### src/rtl/divider_pkg.sv
// Shared definitions for the sequential non-restoring divider.
// Optional feature macro: DIV_ZERO_FLAG_EN (adds the div_zero output).
package divider_pkg;

   localparam int unsigned DIV_WIDTH = 32;
   localparam int unsigned CNT_W     = $clog2(DIV_WIDTH);

   typedef enum logic [1:0] {
      IDLE   = 2'd0,
      DIVIDE = 2'd1,
      FIX    = 2'd2,
      DONE   = 2'd3
   } div_state_e;

endpackage

### src/rtl/div_step.sv
// One combinational non-restoring division iteration on magnitudes.
// p is the signed partial remainder, a the quotient/dividend shift register,
// d the divisor magnitude (zero-extended to WIDTH+1 bits).
module div_step
   import divider_pkg::*;
#(
   parameter int unsigned WIDTH = DIV_WIDTH
) (
   input  logic [WIDTH:0]   p,
   input  logic [WIDTH-1:0] a,
   input  logic [WIDTH:0]   d,
   output logic [WIDTH:0]   p_next,
   output logic [WIDTH-1:0] a_next
);

   logic [WIDTH:0] p_shift;

   // Shift {p,a} left, then subtract or add d depending on the old sign of p.
   always_comb begin
      p_shift = {p[WIDTH-1:0], a[WIDTH-1]};
      // Wrap-around in WIDTH+1 bits is harmless: the true result always fits.
      if (p[WIDTH]) begin
         p_next = p_shift + d;
      end else begin
         p_next = p_shift - d;
      end
      a_next = {a[WIDTH-2:0], ~p_next[WIDTH]};
   end

endmodule

### src/rtl/nonrestoring_divider.sv
// Sequential signed divider: quotient (LO) and remainder (HI) via a
// non-restoring shift/add-sub loop, WIDTH iterations plus fix-up.
// Optional feature macro: DIV_ZERO_FLAG_EN adds the div_zero output flag.
module nonrestoring_divider
   import divider_pkg::*;
#(
   parameter int unsigned WIDTH = DIV_WIDTH
) (
   input  logic               clock,
   input  logic               reset,
   input  logic               start,
   input  logic [WIDTH-1:0]   dividend,
   input  logic [WIDTH-1:0]   divisor,
   output logic [WIDTH-1:0]   quotient,
   output logic [WIDTH-1:0]   remainder,
   output logic [2*WIDTH-1:0] result,
   output logic               busy,
   output logic               done
`ifdef DIV_ZERO_FLAG_EN
   ,
   output logic               div_zero
`endif
);

   localparam int unsigned CntW = $clog2(WIDTH);

   div_state_e       state_q, state_d;
   logic [CntW-1:0]  count_q, count_d;
   logic [WIDTH:0]   p_q, p_d;
   logic [WIDTH-1:0] a_q, a_d;
   logic [WIDTH:0]   d_q, d_d;
   logic             q_neg_q, q_neg_d;
   logic             r_neg_q, r_neg_d;
   logic             zero_q, zero_d;
   logic [WIDTH-1:0] quotient_q, quotient_d;
   logic [WIDTH-1:0] remainder_q, remainder_d;
   logic             done_q, done_d;

   logic [WIDTH:0]   step_p;
   logic [WIDTH-1:0] step_a;
   logic [WIDTH-1:0] dividend_mag;
   logic [WIDTH-1:0] divisor_mag;
   logic [WIDTH-1:0] fix_r;

   // -2^(WIDTH-1) negates to itself, which read as unsigned is the exact magnitude.
   assign dividend_mag = dividend[WIDTH-1] ? -dividend : dividend;
   assign divisor_mag  = divisor[WIDTH-1]  ? -divisor  : divisor;

   // Final restoring correction: only the low WIDTH bits survive into the output.
   assign fix_r = p_q[WIDTH] ? (p_q[WIDTH-1:0] + d_q[WIDTH-1:0]) : p_q[WIDTH-1:0];

   div_step #(
      .WIDTH (WIDTH)
   ) u_div_step (
      .p      (p_q),
      .a      (a_q),
      .d      (d_q),
      .p_next (step_p),
      .a_next (step_a)
   );

   // Next-state, datapath and output-load decisions.
   always_comb begin
      state_d     = state_q;
      count_d     = count_q;
      p_d         = p_q;
      a_d         = a_q;
      d_d         = d_q;
      q_neg_d     = q_neg_q;
      r_neg_d     = r_neg_q;
      zero_d      = zero_q;
      quotient_d  = quotient_q;
      remainder_d = remainder_q;
      done_d      = 1'b0;

      unique case (state_q)
         IDLE: begin
            if (start) begin
               q_neg_d = dividend[WIDTH-1] ^ divisor[WIDTH-1];
               r_neg_d = dividend[WIDTH-1];
               p_d     = '0;
               count_d = '0;
               if (divisor == '0) begin
                  // Keep the raw dividend so it can be returned as the remainder.
                  zero_d  = 1'b1;
                  a_d     = dividend;
                  d_d     = '0;
                  state_d = DONE;
               end else begin
                  zero_d  = 1'b0;
                  a_d     = dividend_mag;
                  d_d     = {1'b0, divisor_mag};
                  state_d = DIVIDE;
               end
            end
         end
         DIVIDE: begin
            p_d     = step_p;
            a_d     = step_a;
            count_d = count_q + CntW'(1);
            if (count_q == CntW'(WIDTH - 1)) begin
               state_d = FIX;
            end
         end
         FIX: begin
            quotient_d  = q_neg_q ? -a_q : a_q;
            remainder_d = r_neg_q ? -fix_r : fix_r;
            state_d     = DONE;
         end
         DONE: begin
            done_d = 1'b1;
            if (zero_q) begin
               quotient_d  = '1;
               remainder_d = a_q;
            end
            state_d = IDLE;
         end
         default: begin
            state_d = IDLE;
         end
      endcase
   end

   // State and datapath registers; reset aborts any operation in flight.
   always_ff @(posedge clock) begin
      if (reset) begin
         state_q     <= IDLE;
         count_q     <= '0;
         p_q         <= '0;
         a_q         <= '0;
         d_q         <= '0;
         q_neg_q     <= 1'b0;
         r_neg_q     <= 1'b0;
         zero_q      <= 1'b0;
         quotient_q  <= '0;
         remainder_q <= '0;
         done_q      <= 1'b0;
      end else begin
         state_q     <= state_d;
         count_q     <= count_d;
         p_q         <= p_d;
         a_q         <= a_d;
         d_q         <= d_d;
         q_neg_q     <= q_neg_d;
         r_neg_q     <= r_neg_d;
         zero_q      <= zero_d;
         quotient_q  <= quotient_d;
         remainder_q <= remainder_d;
         done_q      <= done_d;
      end
   end

`ifdef DIV_ZERO_FLAG_EN
   logic div_zero_q;

   // Zero-divisor flag: raised together with done, dropped on the next acceptance.
   always_ff @(posedge clock) begin
      if (reset) begin
         div_zero_q <= 1'b0;
      end else if (state_q == IDLE && start) begin
         div_zero_q <= 1'b0;
      end else if (state_q == DONE) begin
         div_zero_q <= zero_q;
      end
   end

   assign div_zero = div_zero_q;
`endif

   assign quotient  = quotient_q;
   assign remainder = remainder_q;
   assign result    = {remainder_q, quotient_q};
   assign busy      = (state_q == DIVIDE) || (state_q == FIX);
   assign done      = done_q;

endmodule

### config.mk
export PLATFORM = asap7
export DESIGN_NAME = nonrestoring_divider
export DESIGN_NICKNAME = d
export VERILOG_FILES = /design/src/rtl/divider_pkg.sv /design/src/rtl/div_step.sv /design/src/rtl/nonrestoring_divider.sv
export SDC_FILE = /design/constraint.sdc
export NUM_CORES = 1
export LEC_CHECK = 0
export ABC_CLOCK_PERIOD_IN_PS = 2970
export BUFFER_PORTS_ARGS = -buffer_cell BUFx2_ASAP7_75t_R
export CORE_MARGIN = 2
export CORE_UTILIZATION = 50
export CORNER = WC
export CTS_CLUSTER_DIAMETER = 40
export CTS_CLUSTER_SIZE = 8
export DETAILED_ROUTE_END_ITERATION = 8
export PLACE_DENSITY = 0.71
export SLEW_MARGIN = 20
export SYNTH_ARGS = -nofsm -noshare
export SYNTH_HDL_FRONTEND = slang
export SYNTH_SLANG_ARGS = --single-unit
### constraint.sdc
# times in ps, capacitances in fF
create_clock -name clock -period 2970 [get_ports clock]
set_input_delay 594 -clock clock [delete_from_list [all_inputs] [get_ports clock]]
set_output_delay 594 -clock clock [all_outputs]
set_load 2 [all_outputs]
==> flow_metrics.py <==
metrics = {
    "die": {
        "pin_count": 197,
        "core_area_um2": 532,
        "die_area_um2": 742,
        "std_cell_rows": 85,
        "start_util": 0.508,
        "die_w_um": 27.2,
        "fp.dieH_um": 27.2,
    },
    "routing": {
        "detail_route.drc_violations": 0,
        "drt-pass1-iter-count": 6,
        "wl_per_cell_um": 2.80,
        "drtIter0Drc": 427,
        "drt.antenna.violating_nets": 0,
        "drt-vias-per-instance": 8.67,
        "drt-total-wl_um": 6750,
        "num_vias": 20932,
    },
    "synth": {
        "synthesis.area_per_instance_um2": 0.119,
        "yosys.area_share.adder": 0.0166,
        "netlist-cell-type-count": 39,
        "synth_xor_area_frac": 0.164,
        "mappedNetlistNets": 2345,
        "main_combinational_cell_family_by_area_after_synthesis": "compound AO/OA/AOI/OAI gates",
        "netlist_area_um2": 270,
        "synth_simple_gate_area_share": 0.233,
        "postSynthRegisterBits": 172,
        "synth_compound_gate_area_share": 0.294,
        "synth_warnings": 1,
        "fraction_of_the_yosys_area_taken_by_sequential_cells": 0.186,
        "synth_cells": 2276,
        "post-synth-top-area-fraction": 0.186,
        "cell_types_occupying_the_most_area_after_synthesis": "DFFHQNx1, XNOR2x2, BUFx2",
        "post-synth-top-area-cell": "DFFHQNx1",
    },
    "sta": {
        "final.setup.tns_ps": 0,
        "timing.final.ws_setup_ps": 1520,
        "worstMarginPinSlew_ps": 234,
        "slew_violations": 0,
        "finalWorstPathRequiredPeriod_ps": 1450,
        "hold-worst-slack_ps": 86.4,
        "setup-violations-final": 0,
        "unrepaired_setup_endpoints_after_global_routing": "false",
        "relative_slew_slack": 0.267,
        "hold_viol_final": 0,
        "max_freq_ghz": 0.689,
        "fin_crit_sh": 0.488,
        "setup_skew_ps": 12.7,
    },
    "placement": {
        "placement.io_buffers": 196,
        "gpl.final_weighted_congestion": 0.609,
        "placement.setup.worst_slack_ps": 1402,
        "placedCellCount": 2380,
        "dp_hpwl_um": 5220,
        "placed_cell_area_um2": 271,
    },
    "global_routing": {
        "grt_first_pass_wirelength_um": 10100,
        "grt_max_degree": 55,
        "number_of_global_route_vias_before_repair": 18241,
        "groute.usage.overall": 0.106,
        "globalRouteOverflowTotal": 0,
    },
    "setup_path": {
        "startpoint_type_of_the_worst_setup_path": "input port",
        "timing.critical_path.cells": "BUFx2 -> OR5x1 -> OR5x1 -> OR5x1 -> OR5x1 -> OR3x1 -> OR5x1 -> OR3x1 -> AND2x4 -> OA21x2 -> XOR2x2 -> AO21x1 -> AND2x2",
        "cp_arrival_ps": 1542,
        "critical_path_peak_fanout": 18,
        "cp_num_buf_inv": 1,
        "worst_path_max_delay_cell": "OR3x1",
        "worst_path_dominant_cell_family": "simple AND/OR/NAND/NOR gates",
        "path_common_cell": "OR5x1",
        "crit_required_ps": 3062,
        "critPathMaxStageDelay_ps": 119,
        "critPathCaptureType": "flip-flop",
        "timing_worst_setup_path_type": "input port to flip-flop",
    },
    "hold_path": {
        "min-delay-path-class": "flip-flop to flip-flop",
    },
    "power": {
        "leakagePower_nw": 3530,
        "powerDensity_nw_per_um2": 1560,
        "total_power_mw": 0.438,
        "vdd_ir_drop_max_v": 0.000750,
    },
    "layout": {
        "finish.net_count": 2300,
        "antenna_cells": 0,
        "drive_gt1_frac": 0.455,
        "finalNonFillerCells": 2414,
        "n_fill_cell": 2622,
        "area.growth.synth_to_final_pct": 3.90,
        "share_of_the_core_filled_with_cells_in_the_final_layout": 0.528,
        "final_design_area_no_fill_um2": 281,
    },
    "job": {
        "max_cap_viol_count": 0,
    },
    "clocking": {
        "clock_sink_count": 172,
        "number_of_h_tree_levels": 4,
        "postCtsResizedCells": 0,
        "cts-hold-fix-buffers": 0,
        "cts.path.max_buffers": 2,
        "cts_root_buf": "BUFx8",
        "numCtsBuffers": 17,
        "cts_tree": "built",
        "cts.reportedPaths.clkPinSlew_ps": 21,
        "clkLatencyLatePin_ps": 124,
        "postCtsSetupRepairBufs": 0,
    },
    "status": {
        "outcome": "completed",
    },
}
worst paths after layout:
path	from	end	slack, ps	depth (start not counted)
setup / recovery	divisor[3]	a_q[6]$_SDFFE_PP0P_	1520	13
hold / removal	remainder[5]$_SDFFE_PP0P_	remainder[5]$_SDFFE_PP0P_	86	1
setup reg to reg	d_q[5]$_SDFFE_PP0P_	a_q[0]$_SDFFE_PP0P_	2019	12
hold reg to reg	remainder[5]$_SDFFE_PP0P_	remainder[5]$_SDFFE_PP0P_	86	1
area by class of cell:
type | count | area (µm²) | area share
Multi-Input combinational cell | 1638 | 191 | 0.682
Sequential cell | 172 | 50.2 | 0.179
Timing Repair Buffer | 219 | 16.6 | 0.0591
Inverter | 183 | 8.06 | 0.0287
Clock buffer | 19 | 5.86 | 0.0209
Tap cell | 170 | 4.96 | 0.0177
Clock inverter | 13 | 3.67 | 0.0131
power breakdown:
| part | internal (mW) | switching, mW | leakage [nW] |
|---|---|---|---|
| logic | 0.152 | 0.128 | 2910 |
| registers | 0.0689 | 0.0219 | 462 |
| clock network | 0.0364 | 0.0278 | 158 |
synthesized netlist by cell type, drive strengths merged:
| cell | instances |
|---|---|
| AND2 | 127 |
| AND3 | 74 |
| AND4 | 43 |
| AND5 | 20 |
| AO21 | 151 |
| AO211 | 8 |
| AO22 | 2 |
| AO221 | 57 |
| AO222 | 3 |
| AO31 | 11 |
| AO32 | 22 |
| AOI21 | 31 |
| AOI211 | 14 |
| AOI22 | 16 |
| AOI221 | 11 |
| BUF | 283 |
| DFFHQN | 172 |
| FA | 2 |
| INV | 183 |
| MAJ | 31 |
| NAND2 | 115 |
| NAND3 | 8 |
| NOR2 | 63 |
| NOR3 | 6 |
| OA21 | 95 |
| OA211 | 92 |
| OA22 | 32 |
| OA221 | 2 |
| OA31 | 7 |
| OAI21 | 42 |
| OAI22 | 51 |
| OR2 | 81 |
| OR3 | 84 |
| OR4 | 42 |
| OR5 | 18 |
| XNOR2 | 202 |
| XOR2 | 75 |
worst reg2reg max path, delay by kind of cell, from the launching register on:
kind             cells  stage delay (ps)
flip-flops           1              170
AO/OA/AOI/OAI        6              321
AND/OR/NAND/NOR      4              316
XOR/XNOR             2              118
state kept, by name, summed over array words and instances, names as in the netlist:
| name | flops |
|---|---|
| a_q | 32 |
| state_q | 2 |
| p_q | 33 |
| quotient | 32 |
| count_q | 5 |
| r_neg_q | 1 |
| done | 1 |
| zero_q | 1 |
| d_q | 32 |
| remainder | 32 |
| q_neg_q | 1 |
cells by family (layout without fill, tap and decap cells):
logic type	count (synthesis)	after routing
AO/OA/AOI/OAI	647	647
XOR/XNOR	277	277
adder cells (fa/ha/maj)	33	33
buffers and inverters	466	434
flip-flops	172	172
AND/OR/NAND/NOR	681	681
routing by layer:
metal / up-vias / GRT usage / wire, µm
M1: 7839 / - / -
M2: 11525 / 0.248 / 2510
M3: 1404 / 0.221 / 3350
M4: 162 / 0.0239 / 752
M5: 2 / 0.0175 / 134
M6: 0 / 0 / 1
M7: - / 0 / 0
cell usage in the layout (no fill, tap or decap), types with 4 or more instances in the layout:
| cell type | count |
|---|---|
| AO211x2 | 8 |
| AO221x1 | 57 |
| XNOR2x2 | 202 |
| OA211x2 | 92 |
| NOR2x1 | 63 |
| BUFx16f | 16 |
| AOI22x1 | 16 |
| NAND3x1 | 8 |
| AO31x2 | 11 |
| AND4x1 | 43 |
| INVx3 | 4 |
| OR5x1 | 18 |
| OR3x1 | 84 |
| OR2x2 | 81 |
| CKINVDCx6p67 | 6 |
| NAND2x1 | 115 |
| OAI21x1 | 42 |
| AND3x1 | 74 |
| NOR3x1 | 6 |
| OA22x2 | 32 |
| INVx1 | 181 |
| AO21x1 | 150 |
| AO32x1 | 22 |
| AND5x1 | 20 |
| AND2x2 | 126 |
| AOI211x1 | 14 |
| MAJx2 | 31 |
| OA31x2 | 7 |
| DFFHQNx1 | 170 |
| XOR2x2 | 75 |
| OR4x1 | 42 |
| AOI21x1 | 31 |
| BUFx2 | 206 |
| AOI221x1 | 11 |
| OAI22x1 | 51 |
| BUFx3 | 9 |
| OA21x2 | 95 |
(Power assumes the default switching activity.)
